$ cat src/rtl/mem_port_arbiter_pkg.sv
// Shared types for the memory port arbiter: FSM state encoding and the
// one-hot grant vector produced by arb_pick.
package mem_port_arbiter_pkg;

    typedef enum logic [1:0] {
        ARB_IDLE  = 2'd0,
        ARB_IC_RD = 2'd1,
        ARB_DC_RD = 2'd2,
        ARB_DC_WR = 2'd3
    } arb_state_t;

    localparam int GNT_IC    = 0;
    localparam int GNT_DC_RD = 1;
    localparam int GNT_DC_WR = 2;

    typedef logic [2:0] arb_grant_t;

    function automatic arb_state_t grant_state(input arb_grant_t grant);
        arb_state_t st;
        st = ARB_IDLE;
        if (grant[GNT_DC_WR]) begin
            st = ARB_DC_WR;
        end else if (grant[GNT_DC_RD]) begin
            st = ARB_DC_RD;
        end else if (grant[GNT_IC]) begin
            st = ARB_IC_RD;
        end
        return st;
    endfunction

endpackage

$ cat src/rtl/mem_port_arbiter_if.sv
// Bundle of the Icache/Dcache request paths and the memory_sync port.
// slave = arbiter view, master = caches + memory view.
interface mem_port_arbiter_if #(
    parameter int ADDR_W = 32,
    parameter int LINE_W = 128
) ();
    logic              ic_mem_read_req;
    logic [ADDR_W-1:0] ic_mem_read_addr;
    logic [LINE_W-1:0] ic_mem_read_data;
    logic              ic_mem_read_ack;

    logic              dc_mem_read_req;
    logic [ADDR_W-1:0] dc_mem_read_addr;
    logic [LINE_W-1:0] dc_mem_read_data;
    logic              dc_mem_read_ack;

    logic              dc_mem_write_req;
    logic [ADDR_W-1:0] dc_mem_write_addr;
    logic [LINE_W-1:0] dc_mem_write_data;
    logic              dc_mem_write_ack;

    logic              mem_enable;
    logic              mem_rw;
    logic [ADDR_W-1:0] mem_addr;
    logic [LINE_W-1:0] mem_data_in;
    logic [LINE_W-1:0] mem_data_out;
    logic              mem_ack;

    modport slave (
        input  ic_mem_read_req, ic_mem_read_addr,
        output ic_mem_read_data, ic_mem_read_ack,
        input  dc_mem_read_req, dc_mem_read_addr,
        output dc_mem_read_data, dc_mem_read_ack,
        input  dc_mem_write_req, dc_mem_write_addr, dc_mem_write_data,
        output dc_mem_write_ack,
        output mem_enable, mem_rw, mem_addr, mem_data_in,
        input  mem_data_out, mem_ack
    );

    modport master (
        output ic_mem_read_req, ic_mem_read_addr,
        input  ic_mem_read_data, ic_mem_read_ack,
        output dc_mem_read_req, dc_mem_read_addr,
        input  dc_mem_read_data, dc_mem_read_ack,
        output dc_mem_write_req, dc_mem_write_addr, dc_mem_write_data,
        input  dc_mem_write_ack,
        input  mem_enable, mem_rw, mem_addr, mem_data_in,
        output mem_data_out, mem_ack
    );
endinterface

$ cat src/rtl/mem_port_arbiter_arb_pick.sv
// Combinational request picker. Dcache write always beats Dcache read;
// I vs D is fixed D-first, or alternating when ARB_ROUND_ROBIN_EN is defined.
module arb_pick
    import mem_port_arbiter_pkg::*;
(
    input  logic       ic_req,
    input  logic       dc_rd_req,
    input  logic       dc_wr_req,
    input  logic       last_side,
    output arb_grant_t grant
);
    logic d_req;
    logic pick_d;

    assign d_req = dc_rd_req | dc_wr_req;

`ifdef ARB_ROUND_ROBIN_EN
    // On contention the side not served last time wins (last_side: 0=I, 1=D).
    assign pick_d = d_req & (~ic_req | ~last_side);
`else
    logic unused_last_side;
    assign unused_last_side = last_side;
    assign pick_d = d_req;
`endif

    always_comb begin
        grant = '0;
        if (pick_d) begin
            if (dc_wr_req) begin
                grant[GNT_DC_WR] = 1'b1;
            end else begin
                grant[GNT_DC_RD] = 1'b1;
            end
        end else if (ic_req) begin
            grant[GNT_IC] = 1'b1;
        end
    end
endmodule

$ cat src/rtl/mem_port_arbiter.sv
// Serialises Icache refills and Dcache refill/write-back onto one memory_sync
// port with a sticky watchdog. Optional macro: ARB_ROUND_ROBIN_EN.
module mem_port_arbiter
    import mem_port_arbiter_pkg::*;
#(
    parameter int ADDR_W  = 32,
    parameter int LINE_W  = 128,
    parameter int TIMEOUT = 1023
) (
    input  logic               clk,
    input  logic               reset,
    mem_port_arbiter_if.slave  bus,
    output logic               arb_timeout_err
);
    // state     | meaning
    // ARB_IDLE  | no transaction; requests sampled, winner registered
    // ARB_IC_RD | Icache line read in flight
    // ARB_DC_RD | Dcache line read in flight
    // ARB_DC_WR | Dcache write-back in flight

    localparam int CNT_W = (TIMEOUT < 1) ? 1 : $clog2(TIMEOUT + 1);
    localparam logic [CNT_W-1:0] CNT_MAX  = CNT_W'(TIMEOUT);
    localparam logic [CNT_W-1:0] CNT_LAST = CNT_W'(TIMEOUT - 1);

    arb_state_t        state;
    arb_state_t        state_nxt;
    arb_grant_t        grant;
    logic              idle;
    logic              grant_take;
    logic              last_side;
    logic [ADDR_W-1:0] grant_addr;
    logic [ADDR_W-1:0] mem_addr_q;
    logic [LINE_W-1:0] mem_data_q;
    logic              mem_rw_q;
    logic [CNT_W-1:0]  wd_cnt;
    logic              err_q;

    assign idle       = (state == ARB_IDLE);
    assign grant_take = idle && (grant != '0);

`ifdef ARB_ROUND_ROBIN_EN
    always_ff @(posedge clk) begin
        if (reset) begin
            last_side <= 1'b0;
        end else if (grant_take) begin
            last_side <= ~grant[GNT_IC];
        end
    end
`else
    assign last_side = 1'b0;
`endif

    arb_pick u_pick (
        .ic_req    (bus.ic_mem_read_req),
        .dc_rd_req (bus.dc_mem_read_req),
        .dc_wr_req (bus.dc_mem_write_req),
        .last_side (last_side),
        .grant     (grant)
    );

    always_ff @(posedge clk) begin
        if (reset) begin
            state <= ARB_IDLE;
        end else begin
            state <= state_nxt;
        end
    end

    always_comb begin
        state_nxt = state;
        case (state)
            ARB_IDLE: state_nxt = grant_state(grant);
            default:  if (bus.mem_ack) state_nxt = ARB_IDLE;
        endcase
    end

    always_comb begin
        grant_addr = bus.ic_mem_read_addr;
        if (grant[GNT_DC_WR]) begin
            grant_addr = bus.dc_mem_write_addr;
        end else if (grant[GNT_DC_RD]) begin
            grant_addr = bus.dc_mem_read_addr;
        end
    end

    // Transaction fields are captured once at grant and held until the next grant.
    always_ff @(posedge clk) begin
        if (reset) begin
            mem_addr_q <= '0;
            mem_data_q <= '0;
            mem_rw_q   <= 1'b0;
        end else if (grant_take) begin
            mem_addr_q <= grant_addr;
            mem_rw_q   <= grant[GNT_DC_WR];
            if (grant[GNT_DC_WR]) begin
                mem_data_q <= bus.dc_mem_write_data;
            end
        end
    end

    // err rises together with the count reaching TIMEOUT; the count then saturates.
    always_ff @(posedge clk) begin
        if (reset) begin
            wd_cnt <= '0;
            err_q  <= 1'b0;
        end else if (grant_take) begin
            wd_cnt <= '0;
        end else if (!idle && !bus.mem_ack && (wd_cnt != CNT_MAX)) begin
            wd_cnt <= wd_cnt + CNT_W'(1);
            if (wd_cnt == CNT_LAST) begin
                err_q <= 1'b1;
            end
        end
    end

    always_comb begin
        bus.mem_enable       = !idle;
        bus.mem_rw           = mem_rw_q;
        bus.mem_addr         = mem_addr_q;
        bus.mem_data_in      = mem_data_q;
        bus.ic_mem_read_ack  = bus.mem_ack && (state == ARB_IC_RD);
        bus.dc_mem_read_ack  = bus.mem_ack && (state == ARB_DC_RD);
        bus.dc_mem_write_ack = bus.mem_ack && (state == ARB_DC_WR);
        bus.ic_mem_read_data = bus.mem_data_out;
        bus.dc_mem_read_data = bus.mem_data_out;
    end

    assign arb_timeout_err = err_q;
endmodule

$ cat src/flat_wrapper.sv
// flat-port wrapper written by rule: the top's interface ports become plain ports
module mem_port_arbiter_flat import mem_port_arbiter_pkg::*;
#(
    parameter int ADDR_W  = 32,
    parameter int LINE_W  = 128,
    parameter int TIMEOUT = 1023
)
  (clk, reset, arb_timeout_err, bus_ic_mem_read_req, bus_ic_mem_read_addr, bus_ic_mem_read_data, bus_ic_mem_read_ack, bus_dc_mem_read_req, bus_dc_mem_read_addr, bus_dc_mem_read_data, bus_dc_mem_read_ack, bus_dc_mem_write_req, bus_dc_mem_write_addr, bus_dc_mem_write_data, bus_dc_mem_write_ack, bus_mem_enable, bus_mem_rw, bus_mem_addr, bus_mem_data_in, bus_mem_data_out, bus_mem_ack);
  mem_port_arbiter_if #(.ADDR_W(ADDR_W), .LINE_W(LINE_W)) bus_i ();
  input  logic clk;
  input  logic reset;
  output logic arb_timeout_err;
  input wire logic [$bits(bus_i.ic_mem_read_req)-1:0] bus_ic_mem_read_req;
  input wire logic [$bits(bus_i.ic_mem_read_addr)-1:0] bus_ic_mem_read_addr;
  output wire logic [$bits(bus_i.ic_mem_read_data)-1:0] bus_ic_mem_read_data;
  output wire logic [$bits(bus_i.ic_mem_read_ack)-1:0] bus_ic_mem_read_ack;
  input wire logic [$bits(bus_i.dc_mem_read_req)-1:0] bus_dc_mem_read_req;
  input wire logic [$bits(bus_i.dc_mem_read_addr)-1:0] bus_dc_mem_read_addr;
  output wire logic [$bits(bus_i.dc_mem_read_data)-1:0] bus_dc_mem_read_data;
  output wire logic [$bits(bus_i.dc_mem_read_ack)-1:0] bus_dc_mem_read_ack;
  input wire logic [$bits(bus_i.dc_mem_write_req)-1:0] bus_dc_mem_write_req;
  input wire logic [$bits(bus_i.dc_mem_write_addr)-1:0] bus_dc_mem_write_addr;
  input wire logic [$bits(bus_i.dc_mem_write_data)-1:0] bus_dc_mem_write_data;
  output wire logic [$bits(bus_i.dc_mem_write_ack)-1:0] bus_dc_mem_write_ack;
  output wire logic [$bits(bus_i.mem_enable)-1:0] bus_mem_enable;
  output wire logic [$bits(bus_i.mem_rw)-1:0] bus_mem_rw;
  output wire logic [$bits(bus_i.mem_addr)-1:0] bus_mem_addr;
  output wire logic [$bits(bus_i.mem_data_in)-1:0] bus_mem_data_in;
  input wire logic [$bits(bus_i.mem_data_out)-1:0] bus_mem_data_out;
  input wire logic [$bits(bus_i.mem_ack)-1:0] bus_mem_ack;
  assign bus_i.ic_mem_read_req = bus_ic_mem_read_req;
  assign bus_i.ic_mem_read_addr = bus_ic_mem_read_addr;
  assign bus_ic_mem_read_data = bus_i.ic_mem_read_data;
  assign bus_ic_mem_read_ack = bus_i.ic_mem_read_ack;
  assign bus_i.dc_mem_read_req = bus_dc_mem_read_req;
  assign bus_i.dc_mem_read_addr = bus_dc_mem_read_addr;
  assign bus_dc_mem_read_data = bus_i.dc_mem_read_data;
  assign bus_dc_mem_read_ack = bus_i.dc_mem_read_ack;
  assign bus_i.dc_mem_write_req = bus_dc_mem_write_req;
  assign bus_i.dc_mem_write_addr = bus_dc_mem_write_addr;
  assign bus_i.dc_mem_write_data = bus_dc_mem_write_data;
  assign bus_dc_mem_write_ack = bus_i.dc_mem_write_ack;
  assign bus_mem_enable = bus_i.mem_enable;
  assign bus_mem_rw = bus_i.mem_rw;
  assign bus_mem_addr = bus_i.mem_addr;
  assign bus_mem_data_in = bus_i.mem_data_in;
  assign bus_i.mem_data_out = bus_mem_data_out;
  assign bus_i.mem_ack = bus_mem_ack;
  mem_port_arbiter #(.ADDR_W(ADDR_W), .LINE_W(LINE_W), .TIMEOUT(TIMEOUT)) u_core (.clk(clk), .reset(reset), .bus(bus_i), .arb_timeout_err(arb_timeout_err));
endmodule
$ cat config.mk
export PLATFORM = asap7
export DESIGN_NAME = mem_port_arbiter_flat
export DESIGN_NICKNAME = d
export VERILOG_FILES = /design/src/rtl/mem_port_arbiter_pkg.sv /design/src/rtl/mem_port_arbiter_if.sv /design/src/rtl/mem_port_arbiter_arb_pick.sv /design/src/rtl/mem_port_arbiter.sv /design/src/flat_wrapper.sv
export SDC_FILE = /design/constraint.sdc
export NUM_CORES = 1
export LEC_CHECK = 0
export CAP_MARGIN = 10
export CORE_AREA = 1 1 25.9 26.1
export CORNER = TC
export CTS_BUF_LIST = BUFx2_ASAP7_75t_R BUFx4_ASAP7_75t_R BUFx8_ASAP7_75t_R
export CTS_CLUSTER_DIAMETER = 40
export DETAILED_ROUTE_END_ITERATION = 6
export DIE_AREA = 0 0 26.9 27.1
export DONT_BUFFER_PORTS = 1
export PLACE_DENSITY = 0.36
export SYNTH_ARGS = -nofsm -noshare
export SYNTH_HDL_FRONTEND = slang
export SYNTH_HIERARCHICAL = 1
export SYNTH_MINIMUM_KEEP_SIZE = 0
export SYNTH_SLANG_ARGS = --single-unit
$ cat constraint.sdc
# times in ps, capacitances in fF
create_clock -name clk -period 260 [get_ports clk]
set_clock_uncertainty 15 [all_clocks]
set_input_delay 26 -clock clk [delete_from_list [all_inputs] [get_ports clk]]
set_output_delay 26 -clock clk [all_outputs]
set_load 1 [all_outputs]
==> impl_metrics.py, run 1 <==
metrics = {
    "floorplan": {
        "start_util_pct": 21.7,
        "die_h_um": 27.1,
        "io_pins": 780,
        "die_x_um": 26.9,
        "coreArea_um2": 617,
        "fp.dieArea_um2": 729,
        "placementRows": 92,
    },
    "power_and_ir_drop": {
        "switchingPower_mw": 0.656,
        "power.share.switching_pct": 30.7,
        "comb_power_share_pct": 26.6,
        "clock_power_share_pct": 29.4,
        "power.density_mw_per_mm2": 13400,
        "sequentialPowerShare_pct": 44.0,
        "leakage_nw": 136,
        "internal_power_mw": 1.48,
        "vdd_drop_max_v": 0.00408,
    },
    "worst_hold_path": {
        "hold-path-endpoint": "u_core/bus.mem_data_in[56]",
        "min-delay-start": "bus_dc_mem_write_data[56]",
        "hp-class": "in2reg",
        "hold_depth": 2,
    },
    "routing": {
        "wl_m3_um": 1500,
        "firstDrtPassIters": 4,
        "drtIter0Drc": 196,
        "wl_m4_um": 639,
        "wire_per_inst_um": 2.64,
        "wl_m2_um": 1450,
        "ant_nets": 0,
        "dr.max_layer_used": "M7",
        "num_vias": 10592,
        "routed_wl_um": 4070,
        "routed_via_density": 6.86,
        "drc": 0,
    },
    "clocking": {
        "cts_tree": "built",
        "numCtsBuffers": 17,
        "h-tree-depth": 4,
        "clock_path_buffers": 2,
        "post_cts.repair.setup_buffers": 0,
        "path_clk_slew_ps": 20,
        "cts_sinks": 174,
        "cts-root-buf": "BUFx8",
        "clk_latency_ps": 69,
    },
    "finish": {
        "multi_input_area_um2": 50.7,
        "seqCellArea_um2": 50.7,
        "final_common_cell": "BUFx2",
        "area_growth_syn_to_layout_pct": 19.2,
        "fin_nets": 1705,
        "drive_gt1_share_pct": 56.2,
        "final_cell_mix": "BUFx2 (473), DFFHQNx1 (174), INVx1 (167)",
        "fin_area_um2": 159,
        "diodes": 0,
        "n_fill_cell": 2590,
        "layout.cells.non_filler": 1544,
    },
    "global_routing": {
        "grt_max_degree": 197,
        "grt_first_pass_wirelength_um": 5530,
        "grt_use_total_pct": 6.21,
        "grt_pass1_vias": 8904,
        "grt-ovfl-total": 0,
    },
    "synthesis": {
        "ys_warn_count": 34,
        "ys_seq_area_share_pct": 37.9,
        "ys_seq_elements": 174,
        "syn_inst": 1154,
        "synth_cell_types": 28,
        "syn_area_per_cell_um2": 0.116,
        "syn-cell-area_um2": 134,
        "synthFlopType": "DFFHQNx1",
        "async_flop_share_pct": 0,
    },
    "sta": {
        "tightest_slew_ps": 252,
        "maxSlewHeadroom_pct": 21.4,
        "fin_crit_ps": 292,
        "fmax_mhz": 3420,
        "setup_viol": 128,
        "rsz0062_at_grt": "true",
        "fin_ws_ps": -32.4,
        "report.final.hold_viol_count": 60,
        "layout_worst_path_cycle_share_pct": 112,
        "hold_slack_ps": -25.6,
        "drv_slew": 0,
    },
    "critical_path": {
        "cp_cell_sequence": "BUFx24, NAND2x1, BUFx6f, BUFx4f, OA211x2",
        "worstSetupStartpointType": "input pin",
        "path_class": "in2reg",
        "required_ps": 297,
        "reg2regPathDepth": 5,
        "r2r_end": "u_core/wd_cnt[9]",
        "critPathMaxStageDelay_ps": 55,
        "path_max_fanout": 103,
        "rrSetupSlack_ps": 9,
        "arrival_ps": 329,
        "r2r-start": "u_core/state[1]",
        "critPathCaptureType": "flop",
        "slowest_stage": "BUFx24",
        "startpoint": "bus_dc_mem_write_req",
    },
    "placement": {
        "gp_congestion": 0.560,
        "dp_hpwl_um": 2800,
        "dp.cells": 1039,
        "placedInstanceArea_um2": 119,
        "numPortBuffers": 0,
    },
    "status": {
        "violations": "hold timing, setup timing",
        "status": "complete, but fails checks",
    },
    "run": {
        "maxCapViolations": 0,
    },
}
## cells by family after synthesis
kind of cell	Yosys count	share of synthesized area, %
compound gates	374	31.3
xor+xnor	2	0.240
buf+inv	510	24.2
flops	174	37.9
other cells	1	0.0327
simple gates	93	6.31
## routing by layer
layer	vias to the layer above	global-route usage (%)
M1	3944	-
M2	5212	12.6
M3	766	9.17
M4	425	5.06
M5	227	2.80
M6	18	2.57
M7	-	0.0999
## cell usage after synthesis, drive strengths merged, types with 2 or more instances
cell type	n	area share, %
AND2	38	2.5
OR4	2	0.16
OAI21	8	0.70
OA211	165	14
OR5	2	0.17
NAND2	34	2.2
DFFHQN	174	38
AOI21	33	2.9
INV	171	5.6
AO21	131	8.6
AND3	7	0.48
OR3	3	0.20
OR2	3	0.22
OA21	2	0.15
BUF	339	19
XOR2	2	0.24
NOR2	2	0.13
NOR3	2	0.24
AOI211	33	4.3
## cell type report
type	instances	share of cell area, %
Multi-Input combinational cell	469	31.8
Clock buffer	17	1.87
Tap cell	184	3.37
Inverter	171	4.73
Sequential cell	174	31.8
Timing Repair Buffer	514	24.8
Clock inverter	15	1.61
## timing repair
action                                  in CTS  in global routing
endpoints found under the setup margin       1                 28
gates resized for setup                      2                  2
hold buffers                               215                258
hold endpoints to repair                   170                165
## power by group through the flow
stage                     sequential (mW)  combinational [mW]  clock [mW]
after global placement              0.970               0.420           0
final                               0.939               0.568       0.627
after global routing                0.943               0.601       0.669
after detailed placement            0.969               0.420           0
after CTS                           0.939               0.494       0.646
after floorplan                     0.967               0.449           0
## state kept, by name, indices dropped and copies added, names as in the netlist
register,cells
u_core/bus.mem_rw,1
u_core/arb_timeout_err,1
u_core/bus.mem_data_in,128
u_core/bus.mem_addr,32
u_core/state,2
u_core/wd_cnt,10
## worst max-delay path: cells and delay by family
family                 cells  cell delay (ps)
AND/OR/NAND/NOR            1               53
AO/OA/AOI/OAI              1               36
buffers and inverters      3              121
## worst max path at each step
| stage | to | cells past startpoint | slack (ps) |
|---|---|---|---|
| 2_1_floorplan | u_core/arb_timeout_err | 4 | 6 |
| 3_3_place_gp | u_core/bus.mem_addr[11] | 8 | 11 |
| 3_5_place_dp | u_core/bus.mem_addr[27] | 7 | 7 |
| 4_1_cts | bus_mem_enable | 3 | 2 |
| 5_1_grt | u_core/bus.mem_data_in[103] | 5 | -26 |
| 6_report | u_core/bus.mem_data_in[101] | 5 | -32 |
## stage by stage
stage	setup slack [ps]	util [%]	TNS [ps]	power (mW)
6_report	-32.4	25.8	-2350	2.13
5_1_grt	-25.6	25.8	-1562	2.21
2_1_floorplan	6.48	-	0	1.42
3_5_place_dp	7.42	19.3	0	1.39
4_1_cts	2.34	22.7	0	2.08
3_3_place_gp	10.5	19.3	0	1.39
Note: power is estimated with default switching activity, not from simulation.
==> run 2: changes to the inputs <==
--- a/config.mk
+++ b/config.mk
@@ -5,15 +5,17 @@
 export SDC_FILE = /design/constraint.sdc
 export NUM_CORES = 1
 export LEC_CHECK = 0
+export ABC_AREA = 1
 export CAP_MARGIN = 10
-export CORE_AREA = 1 1 25.9 26.1
+export CORE_AREA = 1 1 26.1 26.3
 export CORNER = TC
 export CTS_BUF_LIST = BUFx2_ASAP7_75t_R BUFx4_ASAP7_75t_R BUFx8_ASAP7_75t_R
 export CTS_CLUSTER_DIAMETER = 40
 export DETAILED_ROUTE_END_ITERATION = 6
-export DIE_AREA = 0 0 26.9 27.1
+export DIE_AREA = 0 0 27.1 27.3
 export DONT_BUFFER_PORTS = 1
 export PLACE_DENSITY = 0.36
+export SKIP_CTS_REPAIR_TIMING = 1
 export SYNTH_ARGS = -nofsm -noshare
 export SYNTH_HDL_FRONTEND = slang
 export SYNTH_HIERARCHICAL = 1
==> run 2 against run 1 <==
Effect of this change:
- the run ends with hold timing unresolved
- sequential share of layout area grew 3.5 points
- worst hold slack got worse by 14 ps
- first-iteration DRC count fell by 51%
- non-clock buffer count shrank 249
- synthesized area is 1.5% higher
- maximum frequency grew 16%
- final cell count fell by 12%
- total power decreased by 5.8%
- worst setup slack better by 39 ps
- combinational power is 20% lower
==> impl_metrics.py, run 2 <==
metrics = {
    "synthesis": {
        "async_flop_share_pct": 0,
        "synthFlopType": "DFFHQNx1",
        "yosysMostFrequentCell": "BUFx2",
        "ys_seq_elements": 174,
        "syn_inst": 1201,
        "yosysTopAreaCellShare_pct": 37.4,
        "ys_seq_area_share_pct": 37.4,
        "synth_cell_types": 29,
        "synth_common_cells": "BUFx2 (310), OA21x2 (256), INVx1 (208)",
        "syn-cell-area_um2": 136,
        "ys_warn_count": 34,
        "synth_area_leader_cell": "DFFHQNx1",
        "syn_area_per_cell_um2": 0.113,
        "synthTopCellsByArea": "DFFHQNx1 (37%), OA21x2 (19%), BUFx2 (17%)",
    },
    "sta": {
        "rsz0062_at_grt": "false",
        "report.final.hold_viol_count": 150,
        "fin_setup_tns_ps": 0,
        "layout_worst_path_cycle_share_pct": 97.3,
        "drv_slew": 0,
        "fin_crit_ps": 253,
        "setup_viol": 0,
        "tightest_slew_ps": 149,
        "maxSlewHeadroom_pct": 53.5,
        "hold_slack_ps": -39.8,
        "fmax_mhz": 3950,
    },
    "critical_path": {
        "rrSetupSlack_ps": 7,
        "path_class": "reg2reg",
        "arrival_ps": 304,
        "worstSetupStartpointType": "flop",
        "path_max_fanout": 49,
        "required_ps": 311,
        "critPathCaptureType": "flop",
    },
    "global_routing": {
        "grt_pass1_vias": 7539,
        "grt_max_degree": 69,
        "grt_use_total_pct": 5.69,
        "grt_first_pass_wirelength_um": 4990,
        "grt-ovfl-total": 0,
    },
    "finish": {
        "layout.cells.non_filler": 1361,
        "fin_nets": 1520,
        "final_common_cell": "OA21x2",
        "final_cell_mix": "OA21x2 (256), BUFx2 (228), INVx1 (206)",
        "diodes": 0,
        "drive_gt1_share_pct": 49.0,
        "largest_reg_flops": 128,
        "area_growth_syn_to_layout_pct": 5.84,
    },
    "clocking": {
        "cts_tree": "built",
        "cts-root-buf": "BUFx8",
        "cts_sinks": 174,
        "h-tree-depth": 4,
        "clk_latency_ps": 74,
        "numCtsBuffers": 17,
        "path_clk_slew_ps": 22,
        "clock_path_buffers": 2,
    },
    "floorplan": {
        "fp.dieArea_um2": 740,
        "die_x_um": 27.1,
        "placementRows": 93,
        "start_util_pct": 21.6,
        "coreArea_um2": 629,
        "io_pins": 780,
        "die_h_um": 27.3,
    },
    "routing": {
        "firstDrtPassIters": 4,
        "routed_via_density": 6.67,
        "drc": 0,
        "num_vias": 9079,
        "wire_per_inst_um": 2.70,
        "drtIter0Drc": 96,
        "ant_nets": 0,
        "routed_wl_um": 3680,
    },
    "power_and_ir_drop": {
        "vdd_drop_max_v": 0.00324,
        "leakage_nw": 123,
        "power.density_mw_per_mm2": 14000,
        "power_mw": 2.01,
    },
    "status": {
        "violations": "hold timing",
        "status": "complete, but fails checks",
    },
    "worst_hold_path": {
        "hp-class": "in2reg",
    },
    "placement": {
        "gp_congestion": 0.547,
        "dp.cells": 1098,
        "numPortBuffers": 0,
        "dp_hpwl_um": 2790,
    },
    "run": {
        "maxCapViolations": 0,
    },
}
==> run 2: changes by cell type after synthesis, moves of 34 or more <==
cell | before | now
OA211x2 | 165 | 0
AND2x2 | 38 | 4
INVx1 | 169 | 208
OA21x2 | 2 | 256
AO21x1 | 131 | 32
NAND2x1 | 34 | 77
==> run 2: logic make-up after synthesis <==
kind of cell	after synthesis	share of synthesized area, %
AOI/OAI and AO/OA	374	29.5
xor gates and xnor gates	6	0.709
other	1	0.0322
DFF	174	37.4
buffers and inverters	535	24.8
and+or+nand+nor	111	7.61
==> run 2: worst paths after layout <==
check,startpoint,end,cells past startpoint
worst max register to register,u_core/state[1],u_core/bus.mem_data_in[27],5
worst min register to register,u_core/bus.mem_addr[12],u_core/bus.mem_addr[12],1
worst max-delay path,u_core/state[1],u_core/bus.mem_data_in[27],5
worst min-delay path,bus_dc_mem_write_data[19],u_core/bus.mem_data_in[19],2
==> run 2: layer usage <==
metal	GRT usage (%)	vias up	routed length, um
M1	-	3422	-
M2	10.9	4477	1320
M3	8.32	602	1320
M4	5.39	393	595
M5	3.23	179	351
M6	1.53	6	95
M7	0	-	0
==> run 2: area by class of cell <==
class	instances	area, um^2
Multi-Input combinational cell	491	51.3
Sequential cell	174	50.7
Inverter	213	9.46
Fill cell	2730	486
Clock inverter	15	2.95
Clock buffer	17	2.97
Tap cell	186	5.42
Timing Repair Buffer	265	20.8
==> run 2: metrics by stage <==
stage	setup slack, ps	instance area [um^2]	utilization [%]	hold WS (ps)
6_report	6.91	144	22.8	-39.8
4_1_cts	6.06	127	20.1	-70.8
3_3_place_gp	6.44	121	19.2	7.39
3_5_place_dp	5.96	121	19.2	7.41
5_1_grt	1.48	144	22.8	-49.0
2_1_floorplan	5.81	136	-	5.71
==> run 2: power by group <==
group	switching [mW]	total [mW]	leakage [nW]	internal, mW
Clock	0.363	0.627	6.36	0.264
Sequential	0.0270	0.925	39.2	0.898
Combinational	0.227	0.457	77.6	0.230
Total	0.617	2.01	123	1.39
==> run 2: critical path: stages, from the launching register on <==
cell	delay, ps
DFFHQNx1	63
AND3x1	38
BUFx6f	26
INVx3	13
BUFx10	30
OA21x2	40
==> run 3: changes to the inputs <==
--- a/config.mk
+++ b/config.mk
@@ -5,14 +5,14 @@
 export SDC_FILE = /design/constraint.sdc
 export NUM_CORES = 1
 export LEC_CHECK = 0
-export ABC_AREA = 1
+export ABC_AREA = 0
 export CAP_MARGIN = 10
-export CORE_AREA = 1 1 26.1 26.3
+export CORE_AREA = 1 1 25.9 26.1
 export CORNER = TC
 export CTS_BUF_LIST = BUFx2_ASAP7_75t_R BUFx4_ASAP7_75t_R BUFx8_ASAP7_75t_R
 export CTS_CLUSTER_DIAMETER = 40
 export DETAILED_ROUTE_END_ITERATION = 6
-export DIE_AREA = 0 0 27.1 27.3
+export DIE_AREA = 0 0 26.9 27.1
 export DONT_BUFFER_PORTS = 1
 export PLACE_DENSITY = 0.36
 export SKIP_CTS_REPAIR_TIMING = 1
==> run 3 against run 2 <==
Effect of this change:
- the flow still finishes with violations (hold timing)
- design area decreased by 1.1%
- first-iteration DRC count increased by 85%
- critical path depth increased by 1
- count of clock-buffer cells in the layout unchanged
- worst setup slack got worse by 3.0 ps
- critical endpoint is now u_core/bus.mem_data_in[114]
==> impl_metrics.py, run 3 (synthesized netlist as in run 1, its figures left out) <==
metrics = {
    "finish": {
        "drive_gt1_share_pct": 46.5,
        "final_core_util_pct": 23.0,
        "fin_nets": 1457,
        "layout.cells.non_filler": 1296,
        "final_common_cell": "BUFx2",
        "final_cell_mix": "BUFx2 (216), DFFHQNx1 (174), INVx1 (166)",
        "area_growth_syn_to_layout_pct": 6.17,
        "largest_reg_flops": 128,
        "diodes": 0,
        "n_fill_cell": 2553,
    },
    "placement": {
        "gp_congestion": 0.560,
        "numPortBuffers": 0,
        "dp.cells": 1039,
        "dp_hpwl_um": 2800,
    },
    "critical_path": {
        "path_max_fanout": 21,
        "slowest_stage": "DFFHQNx1",
        "required_ps": 306,
        "rrSetupSlack_ps": 4,
        "worstSetupStartpointType": "flop",
        "crit_buf_inv": 3,
        "crit_family": "buffers and inverters",
        "critPathMaxStageDelay_ps": 58,
        "path_class": "reg2reg",
        "arrival_ps": 302,
        "critPathCaptureType": "flop",
        "cp_cell_sequence": "AND2x4, BUFx12f, BUFx6f, BUFx3, AO21x1, OA211x2",
    },
    "global_routing": {
        "grt_max_degree": 197,
        "grt_use_total_pct": 6.08,
        "grt-ovfl-total": 0,
        "grt_first_pass_wirelength_um": 5300,
        "grt_pass1_vias": 7774,
    },
    "power_and_ir_drop": {
        "sequentialPowerShare_pct": 45.1,
        "comb_power_share_pct": 24.7,
        "internal_power_mw": 1.43,
        "switchingPower_mw": 0.648,
        "vdd_drop_max_v": 0.00409,
        "power.share.switching_pct": 31.2,
        "leakage_nw": 119,
        "power.density_mw_per_mm2": 14600,
        "clock_power_share_pct": 30.2,
    },
    "clocking": {
        "clock_path_buffers": 2,
        "numCtsBuffers": 17,
        "path_clk_slew_ps": 23,
        "cts_sinks": 174,
        "clk_latency_ps": 69,
        "cts-root-buf": "BUFx8",
        "cts_tree": "built",
        "h-tree-depth": 4,
    },
    "sta": {
        "report.final.hold_viol_count": 158,
        "drv_slew": 0,
        "hold_slack_ps": -32.7,
        "rsz0062_at_grt": "true",
        "fmax_mhz": 3910,
        "layout_worst_path_cycle_share_pct": 98.5,
        "fin_crit_ps": 256,
        "setup_viol": 0,
        "maxSlewHeadroom_pct": 26.4,
        "tightest_slew_ps": 236,
    },
    "floorplan": {
        "start_util_pct": 21.7,
        "die_h_um": 27.1,
        "io_pins": 780,
        "die_x_um": 26.9,
        "placementRows": 92,
        "fp.dieArea_um2": 729,
        "coreArea_um2": 617,
    },
    "routing": {
        "firstDrtPassIters": 4,
        "drc": 0,
        "wl_m4_um": 635,
        "num_vias": 9495,
        "drtIter0Drc": 178,
        "ant_nets": 0,
        "wire_per_inst_um": 3.05,
        "routed_wl_um": 3950,
        "dr.max_layer_used": "M7",
        "routed_via_density": 7.33,
        "wl_m2_um": 1460,
        "wl_m3_um": 1370,
    },
    "worst_hold_path": {
        "hp-class": "in2reg",
    },
    "status": {
        "status": "complete, but fails checks",
        "violations": "hold timing",
    },
    "run": {
        "maxCapViolations": 0,
    },
}
run 3: changes by cell type in the layout (fill, tap and decap cells not counted), sizes merged, moves of 11 or more:
| cell | change |
|---|---|
| OA21 | -254 |
| OA211 | +165 |
| AO21 | +99 |
| NAND2 | -43 |
| INV | -40 |
| AND2 | +33 |
| AOI211 | +32 |
| OAI22 | -32 |
| NOR2 | -11 |
run 3: worst paths after layout:
check / from / endpoint / cells past startpoint
setup reg to reg: u_core/state[0] / u_core/bus.mem_data_in[114] / 6
setup / recovery: u_core/state[0] / u_core/bus.mem_data_in[114] / 6
hold / removal: bus_ic_mem_read_addr[1] / u_core/bus.mem_addr[1] / 3
hold reg to reg: u_core/arb_timeout_err / u_core/arb_timeout_err / 1
run 3: per-stage QoR:
| stage | instance area [um^2] | worst slack [ps] | hold WS [ps] | TNS (ps) | power (mW) |
|---|---|---|---|---|---|
| after global placement | 119 | 10.5 | 12.4 | 0 | 1.39 |
| after detailed placement | 119 | 7.42 | 12.1 | 0 | 1.39 |
| after CTS | 124 | -32.6 | -70.2 | -32.6 | 2.01 |
| after global routing | 142 | -3.39 | -39.1 | -27.3 | 2.16 |
| final | 142 | 3.94 | -32.7 | 0 | 2.08 |
| after floorplan | 134 | 6.48 | 30.4 | 0 | 1.42 |
run 3: area by class of cell:
type / instances / area [um^2] / area share [%]
tap: 184 / 5.37 / 3.78
timing repair buffer: 266 / 22.1 / 15.6
sequential: 174 / 50.7 / 35.7
clock inverter: 15 / 2.57 / 1.81
multi-input combinational: 469 / 50.7 / 35.7
inverter: 171 / 7.58 / 5.34
clock buffer: 17 / 2.97 / 2.09
run 3: power groups by stage:
stage	combinational, mW	clock [mW]	sequential (mW)
6_report	0.513	0.628	0.938
3_5_place_dp	0.420	0	0.969
5_1_grt	0.544	0.671	0.942
2_1_floorplan	0.449	0	0.967
3_3_place_gp	0.420	0	0.970
4_1_cts	0.421	0.646	0.939
run 3: worst register-to-register path: stages, from the launching register on:
cell and delay [ps]:
DFFHQNx1 58, AND2x4 29, BUFx12f 19, BUFx6f 20, BUFx3 37, AO21x1 34, OA211x2 36
run 3: layer usage:
metal,up-vias,GRT usage (%)
M7,-,0.0999
M6,16,2.51
M5,227,3.32
M4,412,5.83
M3,664,8.27
M2,4728,11.9
M1,3448,-
